## config.mk

```make
export PLATFORM = asap7
export DESIGN_NAME = dmem_ctrl
export DESIGN_NICKNAME = d
export VERILOG_FILES = /design/src/rtl/dmem_ctrl.sv
export SDC_FILE = /design/constraint.sdc
export NUM_CORES = 1
export LEC_CHECK = 0
export BUFFER_PORTS_ARGS = -buffer_cell BUFx2_ASAP7_75t_R
export CORE_AREA = 3 3 18.3 18.5
export CORNER = TC
export DETAILED_ROUTE_END_ITERATION = 10
export DIE_AREA = 0 0 21.3 21.5
export HOLD_SLACK_MARGIN = 8.0
export PLACE_DENSITY = 0.58
export SLEW_MARGIN = 15
export SYNTH_ARGS = -nofsm -noshare
export SYNTH_HDL_FRONTEND = slang
export SYNTH_SLANG_ARGS = --single-unit
```

## constraint.sdc

```tcl
# times in ps, capacitances in fF
create_clock -name clk_i -period 564 [get_ports clk_i]
set_input_delay 112.8 -clock clk_i [delete_from_list [all_inputs] [get_ports clk_i]]
set_output_delay 112.8 -clock clk_i [all_outputs]
set_load 3 [all_outputs]
```

## src/rtl/dmem_ctrl.sv

```systemverilog
// Data-memory access controller: turns a MEM-stage load/store into an ack-handshaked
// memory request, freezes the pipeline until completion, and counts stall cycles.
module dmem_ctrl #(
  parameter int ADDR_W = 32,
  parameter int DATA_W = 32
) (
  input  logic              clk_i,
  input  logic              rst_i,
  input  logic              start_i,
  input  logic              MemRead_i,
  input  logic              MemWrite_i,
  input  logic [ADDR_W-1:0] addr_i,
  input  logic [DATA_W-1:0] data_i,
  output logic [DATA_W-1:0] data_o,
  output logic              stall_o,
  output logic              mem_req_o,
  output logic              mem_we_o,
  output logic [ADDR_W-1:0] mem_addr_o,
  output logic [DATA_W-1:0] mem_wdata_o,
  input  logic              mem_ack_i,
  input  logic [DATA_W-1:0] mem_rdata_i,
  output logic [31:0]       stall_cnt_o
);

  typedef enum logic [1:0] {
    IDLE = 2'd0,
    REQ  = 2'd1,
    DONE = 2'd2
  } state_e;

  state_e            state_q, state_d;
  logic [ADDR_W-1:0] addr_q, addr_d;
  logic [DATA_W-1:0] wdata_q, wdata_d;
  logic              we_q, we_d;
  logic [DATA_W-1:0] rdata_q, rdata_d;
  logic [31:0]       stall_cnt_q, stall_cnt_d;
  logic              acc;
  logic              stall;

  always_comb begin
    acc       = start_i & (MemRead_i | MemWrite_i);
    state_d   = state_q;
    addr_d    = addr_q;
    wdata_d   = wdata_q;
    we_d      = we_q;
    rdata_d   = rdata_q;
    // Outputs follow the reset state, so no stall is reported while rst_i is high.
    stall     = !rst_i && (((state_q == IDLE) && acc) || (state_q == REQ));
    stall_cnt_d = stall_cnt_q;
    if (stall && (stall_cnt_q != 32'hFFFF_FFFF)) begin
      stall_cnt_d = stall_cnt_q + 32'd1;
    end

    case (state_q)
      IDLE: begin
        if (acc) begin
          addr_d  = addr_i;
          wdata_d = data_i;
          we_d    = MemWrite_i;
          state_d = REQ;
        end
      end
      REQ: begin
        if (mem_ack_i) begin
          state_d = DONE;
          if (!we_q) begin
            rdata_d = mem_rdata_i;
          end
        end
      end
      // MEM-stage inputs here still belong to the completed instruction.
      DONE:    state_d = IDLE;
      default: state_d = IDLE;
    endcase
  end

  always_ff @(posedge clk_i) begin
    if (rst_i) begin
      state_q     <= IDLE;
      addr_q      <= '0;
      wdata_q     <= '0;
      we_q        <= 1'b0;
      rdata_q     <= '0;
      stall_cnt_q <= '0;
    end else begin
      state_q     <= state_d;
      addr_q      <= addr_d;
      wdata_q     <= wdata_d;
      we_q        <= we_d;
      rdata_q     <= rdata_d;
      stall_cnt_q <= stall_cnt_d;
    end
  end

  assign stall_o     = stall;
  assign mem_req_o   = (state_q == REQ);
  assign mem_we_o    = we_q;
  assign mem_addr_o  = addr_q;
  assign mem_wdata_o = wdata_q;
  assign data_o      = rdata_q;
  assign stall_cnt_o = stall_cnt_q;

endmodule

```

==> metrics.md, run 1 <==
| Metric | Value |
|---|---|
| Max_cap viols | `0` |
| CP max stage delay | `57 ps` |
| Reg2Reg Depth | `6` |
| Routed Wire Length | `2440 um` |
| Critical path origin | `state_q[1]$_SDFFE_PP0P_` |
| Syn-to-layout area delta | `30.5%` |
| Leakage | `97.0 nW` |
| Share of layout cells above drive strength 1 | `0.475` |
| Most frequent cells in the layout | `232 x BUFx2, 132 x INVx1, 131 x DFFHQNx1` |
| Clock sink count | `131` |
| Setup_tns | `0 ps` |
| Clock Root Buffer | `BUFx4` |
| Least-Margin Pin Slew | `162 ps` |
| Reg2reg setup slack | `212 ps` |
| TritonCTS clock tree | `done` |
| Syn. warnings | `1` |
| DRT antenna net count | `0` |
| DRT iter0 DRCs | `165` |
| Pwr Density | `6920 mW/mm^2` |
| Number of global-route vias before repair | `5683` |
| Final setup fails | `0` |
| H-tree depth | `4` |
| Syn_area_per_cell | `0.129 sq um` |
| Worst Setup Path Type | `reg -> out` |
| Drt via density | `6.38` |
| DR DRC count | `0` |
| CTS Buf Count | `17` |
| GR Util All Layers | `0.0627` |
| RSZ-0062 raised after global routing | `no` |
| Peak supply drop | `2470 uV` |
| Skew final | `5.78 ps` |
| Bufs on Longest Clock Path | `2` |
| Reg2reg end | `stall_cnt_o[13]$_SDFFE_PP0P_` |
| Clk slew on worst S/H paths | `15 ps` |
| Critical Path Sink | `stall_o` |
| Wire per inst | `2.51 um` |
| I/O Buffers | `232` |
| Fin crit share | `0.726` |
| Crit path time final | `410 ps` |
| CP cell instances | `AND3x1 > OAI21x1 > AO21x2 > INVx2 > BUFx2` |
| # IOs | `233` |
| Slew headroom | `0.494` |
| Synth Net Count | `730` |
| Commonest non-fill, non-tap cell in the layout | `BUFx2` |
| Syn Inst Count | `628` |
| Post-DP HPWL | `1900 um` |
| Crit path max-delay cell type | `DFFHQNx1` |
| Row cnt | `56` |
| Post-DP Area | `98.5 sq um` |
| Reg2Reg Launch Point | `stall_cnt_o[13]$_SDFFE_PP0P_` |
| Fin util | `0.458` |
| Hold Violations, Final | `0` |
| Cts hold-fix bufs | `0` |
| Distinct cells, synth | `34` |
| Postcts setup bufs | `0` |
| Initial Util | `0.351` |
| Slew Viols, Final | `0` |
| GPL Wtd Cong | `0.524` |
| Critical path launch point type | `flip-flop` |
| Synth Cell Area | `80.8 sq um` |
| Max Clk Rate | `2440 MHz` |
| #FFs+latches synth | `131` |
| Hold Path Class | `in -> reg` |
| Die W | `21.3 um` |
| Vias | `6193` |
| Resize count post-CTS | `0` |
| Worst EP required | `451 ps` |
| Antenna cells | `0` |
| Total congestion overflow | `0` |
| Die height | `21.5 um` |
| CP Capture Type | `primary output` |
| CP max FO | `9` |
| Core area | `230 sq um` |
| Drt first pass iters | `4` |
| First-pass GRT wire length | `3500 um` |
| Sequential fraction of the synthesis area | `0.472` |
| Largest net degree at the start of global routing | `130` |
| Total die area | `458 sq um` |
| Filler cell count in the final layout | `1230` |
| Final #Nets | `948` |
| Status | `completed` |
| Clock latency on the worst-skew pair | `84 ps` |
| Final instance area | `105 sq um` |
| Arrival @ worst endpoint | `297 ps` |
-- layout make-up --
cell class | count | area [sq um] | share of cell area
Timing Repair Buffer | 238 | 18.3 | 0.173
Inverter | 134 | 5.89 | 0.0558
Tap cell | 112 | 3.27 | 0.0310
Clock inverter | 10 | 1.40 | 0.0133
Sequential cell | 131 | 38.2 | 0.362
Multi-Input combinational cell | 324 | 33.8 | 0.320
Clock buffer | 22 | 4.68 | 0.0444
-- worst min-delay path by stage --
stage	start	slack, ps	cells past startpoint	end
after CTS	mem_ack_i	42	2	state_q[0]$_SDFFE_PP0P_
final	mem_ack_i	45	2	state_q[0]$_SDFFE_PP0P_
after detailed placement	stall_cnt_o[31]$_SDFFE_PP0P_	59	1	stall_cnt_o[31]$_SDFFE_PP0P_
after global routing	mem_ack_i	40	2	state_q[0]$_SDFFE_PP0P_
after floorplan	stall_cnt_o[31]$_SDFFE_PP0P_	55	1	stall_cnt_o[31]$_SDFFE_PP0P_
after global placement	stall_cnt_o[31]$_SDFFE_PP0P_	59	1	stall_cnt_o[31]$_SDFFE_PP0P_
-- through the flow --
stage	hold WS, ps	worst slack, ps	power [mW]	cells
2_1_floorplan	54.6	207	0.390	628
3_3_place_gp	59.0	174	0.428	937
3_5_place_dp	59.0	172	0.428	937
4_1_cts	41.9	152	0.734	969
5_1_grt	39.7	139	0.750	971
6_report	45.1	154	0.730	971
-- synth_stat cells --
library cell  count  area share
BUFx3             1      0.0011
OR2x2             7      0.0076
XNOR2x2           5      0.0099
AO21x1            7      0.0076
AO32x1            2      0.0029
OR4x2             3      0.0043
BUFx2            36       0.032
AND5x1            2      0.0029
OR4x1             8       0.010
AO21x2            1      0.0013
AND3x1           12       0.013
OR3x2             2      0.0025
OR5x1             6      0.0087
INVx2             1     0.00072
OA21x2            6      0.0076
AOI211x1          4      0.0087
BUFx6f            1      0.0018
INVx1           133       0.072
AND2x2            4      0.0043
NAND2x2           1      0.0018
AND2x4            1      0.0018
BUFx4f            1      0.0014
AOI21x1           3      0.0043
AND4x1            4      0.0050
DFFHQNx1        131        0.47
NOR2x1           11       0.012
OAI21x1           7       0.010
NOR3x1            3      0.0060
AND3x2            1      0.0013
OA211x2         104        0.15
AOI221x1          3      0.0076
NAND2x1         100        0.11
OR2x4             1      0.0014
OR3x1            16       0.017
-- registers in the layout, summed over array words and instances (netlist names) --
name / cells
stall_cnt_o: 32
data_o: 32
mem_addr_o: 32
mem_we_o: 1
state_q: 2
mem_wdata_o: 32
-- cells by family (layout without fill, tap and decap cells) --
family,Yosys count,after routing,synth area share
flops,131,131,0.472
xor+xnor,5,5,0.00992
buf+inv,173,404,0.109
simple gates,182,182,0.208
compound gates,137,137,0.200
-- metal layers --
metal / up-vias / track usage / wire length (um)
M2: 3144 / 0.129 / 907
M5: 2 / 0.0439 / 271
M4: 151 / 0.0456 / 362
M3: 395 / 0.0964 / 894
M1: 2501 / - / -
M6: 0 / 0 / 0
M7: - / 0 / 0
-- report_power, final --
part	switching (mW)	total, mW	internal (mW)	leakage, nW
Clock	0.127	0.310	0.183	8.25
Combinational	0.0566	0.110	0.0529	59.5
Sequential	0.0115	0.310	0.299	29.2
-- critical path, delay by kind of cell (launching register included) --
family / cells / cell delay, ps
buffers and inverters: 2 / 61
flip-flops: 1 / 57
AO/OA/AOI/OAI: 2 / 56
AND/OR/NAND/NOR: 1 / 39
(Power assumes the default switching activity.)
==> inputs of run 2 (changes only) <==
--- a/config.mk
+++ b/config.mk
@@ -11,7 +11,7 @@
 export DETAILED_ROUTE_END_ITERATION = 10
 export DIE_AREA = 0 0 21.3 21.5
 export HOLD_SLACK_MARGIN = 8.0
-export PLACE_DENSITY = 0.58
+export PLACE_DENSITY = 0.6
 export SLEW_MARGIN = 15
 export SYNTH_ARGS = -nofsm -noshare
 export SYNTH_HDL_FRONTEND = slang
==> constraint.sdc (replaced) <==
# times in ps, capacitances in fF
create_clock -name clk_i -period 340 [get_ports clk_i]
set_input_delay 68 -clock clk_i [delete_from_list [all_inputs] [get_ports clk_i]]
set_output_delay 68 -clock clk_i [all_outputs]
set_load 3 [all_outputs]
==> metrics.md, run 2 (synthesis results as in run 1) <==
| Metric | Value |
|---|---|
| Clock Root Buffer | `BUFx4 (unchanged)` |
| Filler cell count in the final layout | `1227 (was 1230)` |
| CP cell instances | `AND3x2 > OAI21x1 > BUFx10 > BUFx24 > NAND2x1 > OA211x2 (was AND3x1 > OAI21x1 > AO21x2 > INVx2 > BUFx2)` |
| Reg2reg setup slack | `5 ps (was 212 ps)` |
| Number of global-route vias before repair | `5855 (was 5683)` |
| Hold Violations, Final | `0 (unchanged)` |
| Final #Nets | `984 (was 948)` |
| GR Util All Layers | `0.0637 (was 0.0627)` |
| CTS Buf Count | `17 (unchanged)` |
| Slew headroom | `0.539 (was 0.494)` |
| TritonCTS clock tree | `done (unchanged)` |
| Total die area | `458 sq um (unchanged)` |
| Most frequent cells in the layout | `234 x BUFx2, 132 x INVx1, 131 x DFFHQNx1 (was 232 x BUFx2, 132 x INVx1, 131 x DFFHQNx1)` |
| Least-Margin Pin Slew | `148 ps (was 162 ps)` |
| Max_cap viols | `0 (unchanged)` |
| Share of layout cells above drive strength 1 | `0.497 (was 0.475)` |
| Die height | `21.5 um (unchanged)` |
| DRT iter0 DRCs | `180 (was 165)` |
| Initial Util | `0.351 (unchanged)` |
| Critical path launch point type | `flip-flop (unchanged)` |
| Core area | `230 sq um (unchanged)` |
| Row cnt | `56 (unchanged)` |
| Largest net degree at the start of global routing | `130 (unchanged)` |
| Skew final | `8.14 ps (was 5.78 ps)` |
| Reg2Reg Launch Point | `state_q[0]$_SDFFE_PP0P_ (was stall_cnt_o[13]$_SDFFE_PP0P_)` |
| Routed Wire Length | `2500 um (was 2440 um)` |
| Max Clk Rate | `2990 MHz` |
| Reg2reg end | `mem_addr_o[12]$_SDFFE_PP0P_ (was stall_cnt_o[13]$_SDFFE_PP0P_)` |
| CP max FO | `89 (was 9)` |
| Die W | `21.3 um (unchanged)` |
| Worst EP required | `409 ps (was 451 ps)` |
| Clk slew on worst S/H paths | `16 ps (was 15 ps)` |
| # IOs | `233 (unchanged)` |
| First-pass GRT wire length | `3580 um (was 3500 um)` |
| Arrival @ worst endpoint | `404 ps (was 297 ps)` |
| Pwr Density | `10600 mW/mm^2 (was 6920 mW/mm^2)` |
| Drt first pass iters | `4 (unchanged)` |
| Worst Setup Path Type | `reg -> reg (was reg -> out)` |
| CP Capture Type | `flip-flop (was primary output)` |
| Crit path max-delay cell type | `BUFx24 (was DFFHQNx1)` |
| Antenna cells | `0 (unchanged)` |
| I/O Buffers | `232 (unchanged)` |
| Status | `completed (unchanged)` |
| Slew Viols, Final | `0 (unchanged)` |
| Drt via density | `6.36 (was 6.38)` |
| Placement Setup Slack | `9.93 ps (was 172 ps)` |
| Fin crit share | `0.984` |
| Clock latency on the worst-skew pair | `85 ps (was 84 ps)` |
| DRT antenna net count | `0 (unchanged)` |
| DR DRC count | `0 (unchanged)` |
| CP max stage delay | `57 ps (about the same)` |
| Commonest non-fill, non-tap cell in the layout | `BUFx2 (unchanged)` |
| Reg2Reg Depth | `6 (unchanged)` |
| Clock sink count | `131 (unchanged)` |
| Critical path origin | `state_q[0]$_SDFFE_PP0P_ (was state_q[1]$_SDFFE_PP0P_)` |
| Setup ws final | `5.43 ps (was 154 ps)` |
| Crit path time final | `335 ps` |
| Post-DP HPWL | `1950 um (was 1900 um)` |
| GPL Wtd Cong | `0.536 (was 0.524)` |
| Leakage | `102 nW (was 97.0 nW)` |
| H-tree depth | `4 (unchanged)` |
| Hold Path Class | `in -> reg (unchanged)` |
| Wire per inst | `2.49 um (was 2.51 um)` |
| Vias | `6399 (was 6193)` |
| Peak supply drop | `3030 uV (was 2470 uV)` |
| Bufs on Longest Clock Path | `2 (unchanged)` |
| Final setup fails | `0 (unchanged)` |
| Setup_tns | `0 ps (unchanged)` |
| Critical Path Sink | `mem_addr_o[12]$_SDFFE_PP0P_ (was stall_o)` |
| RSZ-0062 raised after global routing | `no (unchanged)` |
| Total congestion overflow | `0 (unchanged)` |
| Syn-to-layout area delta | `32.9% (was 30.5%)` |
## run 2: changes by cell type in the layout (fill, tap and decap cells not counted), sizes merged
cell	before	now
INV	142	145
BUF	260	292
## run 2: stage by stage
step	utilization	cells	area, sq um	total power, mW	hold WS (ps)
CTS	0.463	1000	107	1.15	9.05
detailed placement	0.439	966	101	0.712	58.0
finish	0.467	1006	107	1.14	12.5
floorplan	-	628	80.8	0.648	54.6
global route	0.467	1006	107	1.17	8.10
global placement	0.439	966	101	0.712	57.8
## run 2: worst max-delay path: cells and delay by family (launching register included)
kind                   cells  cell delay [ps]
buffers and inverters      2               87
AND/OR/NAND/NOR            2               63
flip-flops                 1               55
AO/OA/AOI/OAI              2               47
## run 2: timing repair
action                                  4_1_cts  5_1_grt
resized for setup                             4        0
endpoints found under the setup margin        1        1
endpoints found under the hold margin         2        2
pin swaps                                     0        2
setup buffers                                 2        3
hold buffers                                  1        2
## run 2: layout make-up
type / count / area, sq um / share of cell area
Tap cell: 112 / 3.27 / 0.0304
Inverter: 134 / 5.92 / 0.0551
Clock inverter: 13 / 1.66 / 0.0155
Multi-Input combinational cell: 324 / 33.8 / 0.315
Clock buffer: 18 / 3.48 / 0.0324
Sequential cell: 131 / 38.2 / 0.355
Timing Repair Buffer: 274 / 21.1 / 0.197
## run 2: worst min-delay path by stage
stage / from / end / slack (ps) / depth (start not counted)
after floorplan: stall_cnt_o[31]$_SDFFE_PP0P_ / stall_cnt_o[31]$_SDFFE_PP0P_ / 55 / 1
after global placement: stall_cnt_o[31]$_SDFFE_PP0P_ / stall_cnt_o[31]$_SDFFE_PP0P_ / 58 / 1
after detailed placement: stall_cnt_o[31]$_SDFFE_PP0P_ / stall_cnt_o[31]$_SDFFE_PP0P_ / 58 / 1
after CTS: MemWrite_i / mem_we_o$_SDFFE_PP0P_ / 9 / 3
after global routing: data_i[2] / mem_wdata_o[2]$_SDFFE_PP0P_ / 8 / 2
final: mem_rdata_i[11] / data_o[11]$_SDFFE_PP0P_ / 13 / 2
## run 2: power breakdown
group | internal, mW | switching, mW
combinational | 0.0899 | 0.0962
clock | 0.232 | 0.208
sequential | 0.495 | 0.0182
## run 2: layer usage
layer	GRT usage	wire length, um	share of wire
M2	0.135	930	0.37
M3	0.0890	853	0.34
M4	0.0597	470	0.19
M5	0.0377	245	0.098
M6	0	0	0
M7	0	0	0
==> inputs of run 3 (changes only) <==
--- a/config.mk
+++ b/config.mk
@@ -6,12 +6,13 @@
 export NUM_CORES = 1
 export LEC_CHECK = 0
 export BUFFER_PORTS_ARGS = -buffer_cell BUFx2_ASAP7_75t_R
-export CORE_AREA = 3 3 18.3 18.5
+export CORE_AREA = 3 3 16 21.3
 export CORNER = TC
 export DETAILED_ROUTE_END_ITERATION = 10
-export DIE_AREA = 0 0 21.3 21.5
+export DIE_AREA = 0 0 19 24.3
 export HOLD_SLACK_MARGIN = 8.0
 export PLACE_DENSITY = 0.6
+export RECOVER_POWER = 25
 export SLEW_MARGIN = 15
 export SYNTH_ARGS = -nofsm -noshare
 export SYNTH_HDL_FRONTEND = slang
==> metrics.md, run 3 (synthesis results as in run 1) <==
| Metric | Value |
|---|---|
| Status | `completed (unchanged)` |
| Critical path origin | `stall_cnt_o[0]$_SDFFE_PP0P_ (was state_q[0]$_SDFFE_PP0P_)` |
| Wire per inst | `2.40 um (was 2.49 um)` |
| CP Capture Type | `flip-flop (unchanged)` |
| Max_cap viols | `0 (unchanged)` |
| Skew final | `5.75 ps (was 8.14 ps)` |
| DRT iter0 DRCs | `118 (was 180)` |
| M3 wire len | `1000 um (was 853 um)` |
| Leakage | `105 nW (was 102 nW)` |
| DR DRC count | `0 (unchanged)` |
| Crit path max-delay cell type | `DFFHQNx1 (was BUFx24)` |
| Total congestion overflow | `0 (unchanged)` |
| Largest net degree at the start of global routing | `130 (unchanged)` |
| Arrival @ worst endpoint | `399 ps (was 404 ps)` |
| Crit-path most repeated cell | `OR4x1` |
| First-pass GRT wire length | `3580 um (about the same)` |
| Worst Setup Path Type | `reg -> reg (unchanged)` |
| Worst EP required | `406 ps (was 409 ps)` |
| Clk slew on worst S/H paths | `15 ps (was 16 ps)` |
| Routed length on M2 | `868 um (was 930 um)` |
| DRT antenna net count | `0 (unchanged)` |
| TritonCTS clock tree | `done (unchanged)` |
| Total die area | `462 sq um (was 458 sq um)` |
| Slew Viols, Final | `0 (unchanged)` |
| Storage cell area | `38.2 sq um (unchanged)` |
| Clock Root Buffer | `BUFx4 (unchanged)` |
| Setup_tns | `0 ps (unchanged)` |
| Pwr Density | `11600 mW/mm^2 (was 10600 mW/mm^2)` |
| RSZ-0062 raised after global routing | `no (unchanged)` |
| Bufs on Longest Clock Path | `2 (unchanged)` |
| Share of layout cells above drive strength 1 | `0.501 (was 0.497)` |
| M4 WL | `412 um (was 470 um)` |
| Die W | `19 um (was 21.3 um)` |
| Initial Util | `0.350 (was 0.351)` |
| Slew headroom | `0.471 (was 0.539)` |
| Filler cell count in the final layout | `1225 (was 1227)` |
| Row cnt | `66 (was 56)` |
| Number of global-route vias before repair | `5935 (was 5855)` |
| CP max FO | `6 (was 89)` |
| Clock sink count | `131 (unchanged)` |
| Least-Margin Pin Slew | `169 ps (was 148 ps)` |
| Max Clk Rate | `3010 MHz (was 2990 MHz)` |
| # IOs | `233 (unchanged)` |
| Power Total | `1.28 mW (was 1.14 mW)` |
| Final instance area | `110 sq um (was 107 sq um)` |
| Routed Wire Length | `2490 um (was 2500 um)` |
| Final setup fails | `0 (unchanged)` |
| Most frequent cells in the layout | `250 x BUFx2, 133 x INVx1, 131 x DFFHQNx1 (was 234 x BUFx2, 132 x INVx1, 131 x DFFHQNx1)` |
| Die height | `24.3 um (was 21.5 um)` |
| Final #Nets | `994 (was 984)` |
| Area occupied by multi-input gates | `33.9 sq um (was 33.8 sq um)` |
| Post-DP Area | `102 sq um (was 101 sq um)` |
| Drt via density | `6.19 (was 6.36)` |
| GPL Wtd Cong | `0.546 (was 0.536)` |
| Reg2Reg Launch Point | `stall_cnt_o[0]$_SDFFE_PP0P_ (was state_q[0]$_SDFFE_PP0P_)` |
| Crit path time final | `333 ps (was 335 ps)` |
| Antenna cells | `0 (unchanged)` |
| Peak supply drop | `3760 uV (was 3030 uV)` |
| Hold Violations, Final | `0 (unchanged)` |
| Critical path launch point type | `flip-flop (unchanged)` |
| Hold Path Class | `in -> reg (unchanged)` |
| Post-DP HPWL | `1990 um (was 1950 um)` |
| Clock latency on the worst-skew pair | `85 ps (about the same)` |
| HP Start | `MemRead_i (was mem_rdata_i[11])` |
| I/O Buffers | `232 (unchanged)` |
| Fin crit share | `0.979 (was 0.984)` |
| CP max stage delay | `57 ps (about the same)` |
| Syn-to-layout area delta | `36.2% (was 32.9%)` |
| Drt first pass iters | `4 (unchanged)` |
| CTS Buf Count | `17 (unchanged)` |
| Commonest non-fill, non-tap cell in the layout | `BUFx2 (unchanged)` |
| Core area | `231 sq um (was 230 sq um)` |
| CP cell instances | `OR4x1 > OR4x2 > OR3x1 > OR3x2 > OR4x1 > AOI211x1 (was AND3x2 > OAI21x1 > BUFx10 > BUFx24 > NAND2x1 > OA211x2)` |
| Vias | `6421 (was 6399)` |
| H-tree depth | `4 (unchanged)` |
| GR Util All Layers | `0.0638 (was 0.0637)` |
-- run 3: power by group --
group	internal [mW]	switching [mW]	leakage [nW]
logic	0.0913	0.0959	66.1
clock network	0.389	0.184	9.64
registers	0.496	0.0184	29.2
-- run 3: worst paths after layout --
| kind | slack (ps) | cells past startpoint | end |
|---|---|---|---|
| worst max register to register | 7 | 6 | stall_cnt_o[23]$_SDFFE_PP0P_ |
| worst min register to register | 58 | 1 | stall_cnt_o[31]$_SDFFE_PP0P_ |
| worst min-delay path | 15 | 3 | mem_we_o$_SDFFE_PP0P_ |
| worst max-delay path | 7 | 6 | stall_cnt_o[23]$_SDFFE_PP0P_ |
-- run 3: timing repair --
item	CTS	global route
hold buffers	2	13
gates resized for setup	4	1
hold endpoints to repair	3	13
setup endpoints to repair	1	2
pin swaps	0	1
setup buffers	0	3
-- run 3: per-layer routing --
layer,part of all wire,track usage,up-vias
M1,-,-,2593
M2,0.35,0.121,3288
M3,0.40,0.107,422
M4,0.17,0.0551,118
M5,0.084,0.0358,0
M6,0,0,0
M7,0,0,-
-- run 3: stage by stage --
step | setup WS [ps] | util | hold slack, ps | instances
detailed placement | 8.10 | 0.441 | 57.1 | 986
finish | 7.23 | 0.477 | 14.7 | 1037
global placement | 11.4 | 0.441 | 56.4 | 986
CTS | 0.583 | 0.470 | 9.01 | 1020
global route | 0.618 | 0.477 | 7.59 | 1037
floorplan | 13.6 | - | 54.6 | 628
-- run 3: layout make-up --
type | count | share of cell area
clock buffer | 31 | 0.0581
inverter | 134 | 0.0536
tap | 132 | 0.0349
multi-input combinational | 324 | 0.308
timing repair buffer | 284 | 0.198
clock inverter | 1 | 0.000662
sequential | 131 | 0.347
-- run 3: worst max-delay path: cells and delay by family (launching register included) --
| family | cells | cell delay (ps) |
|---|---|---|
| and+or+nand+nor | 5 | 239 |
| AOI/OAI and AO/OA | 1 | 17 |
| DFF | 1 | 57 |
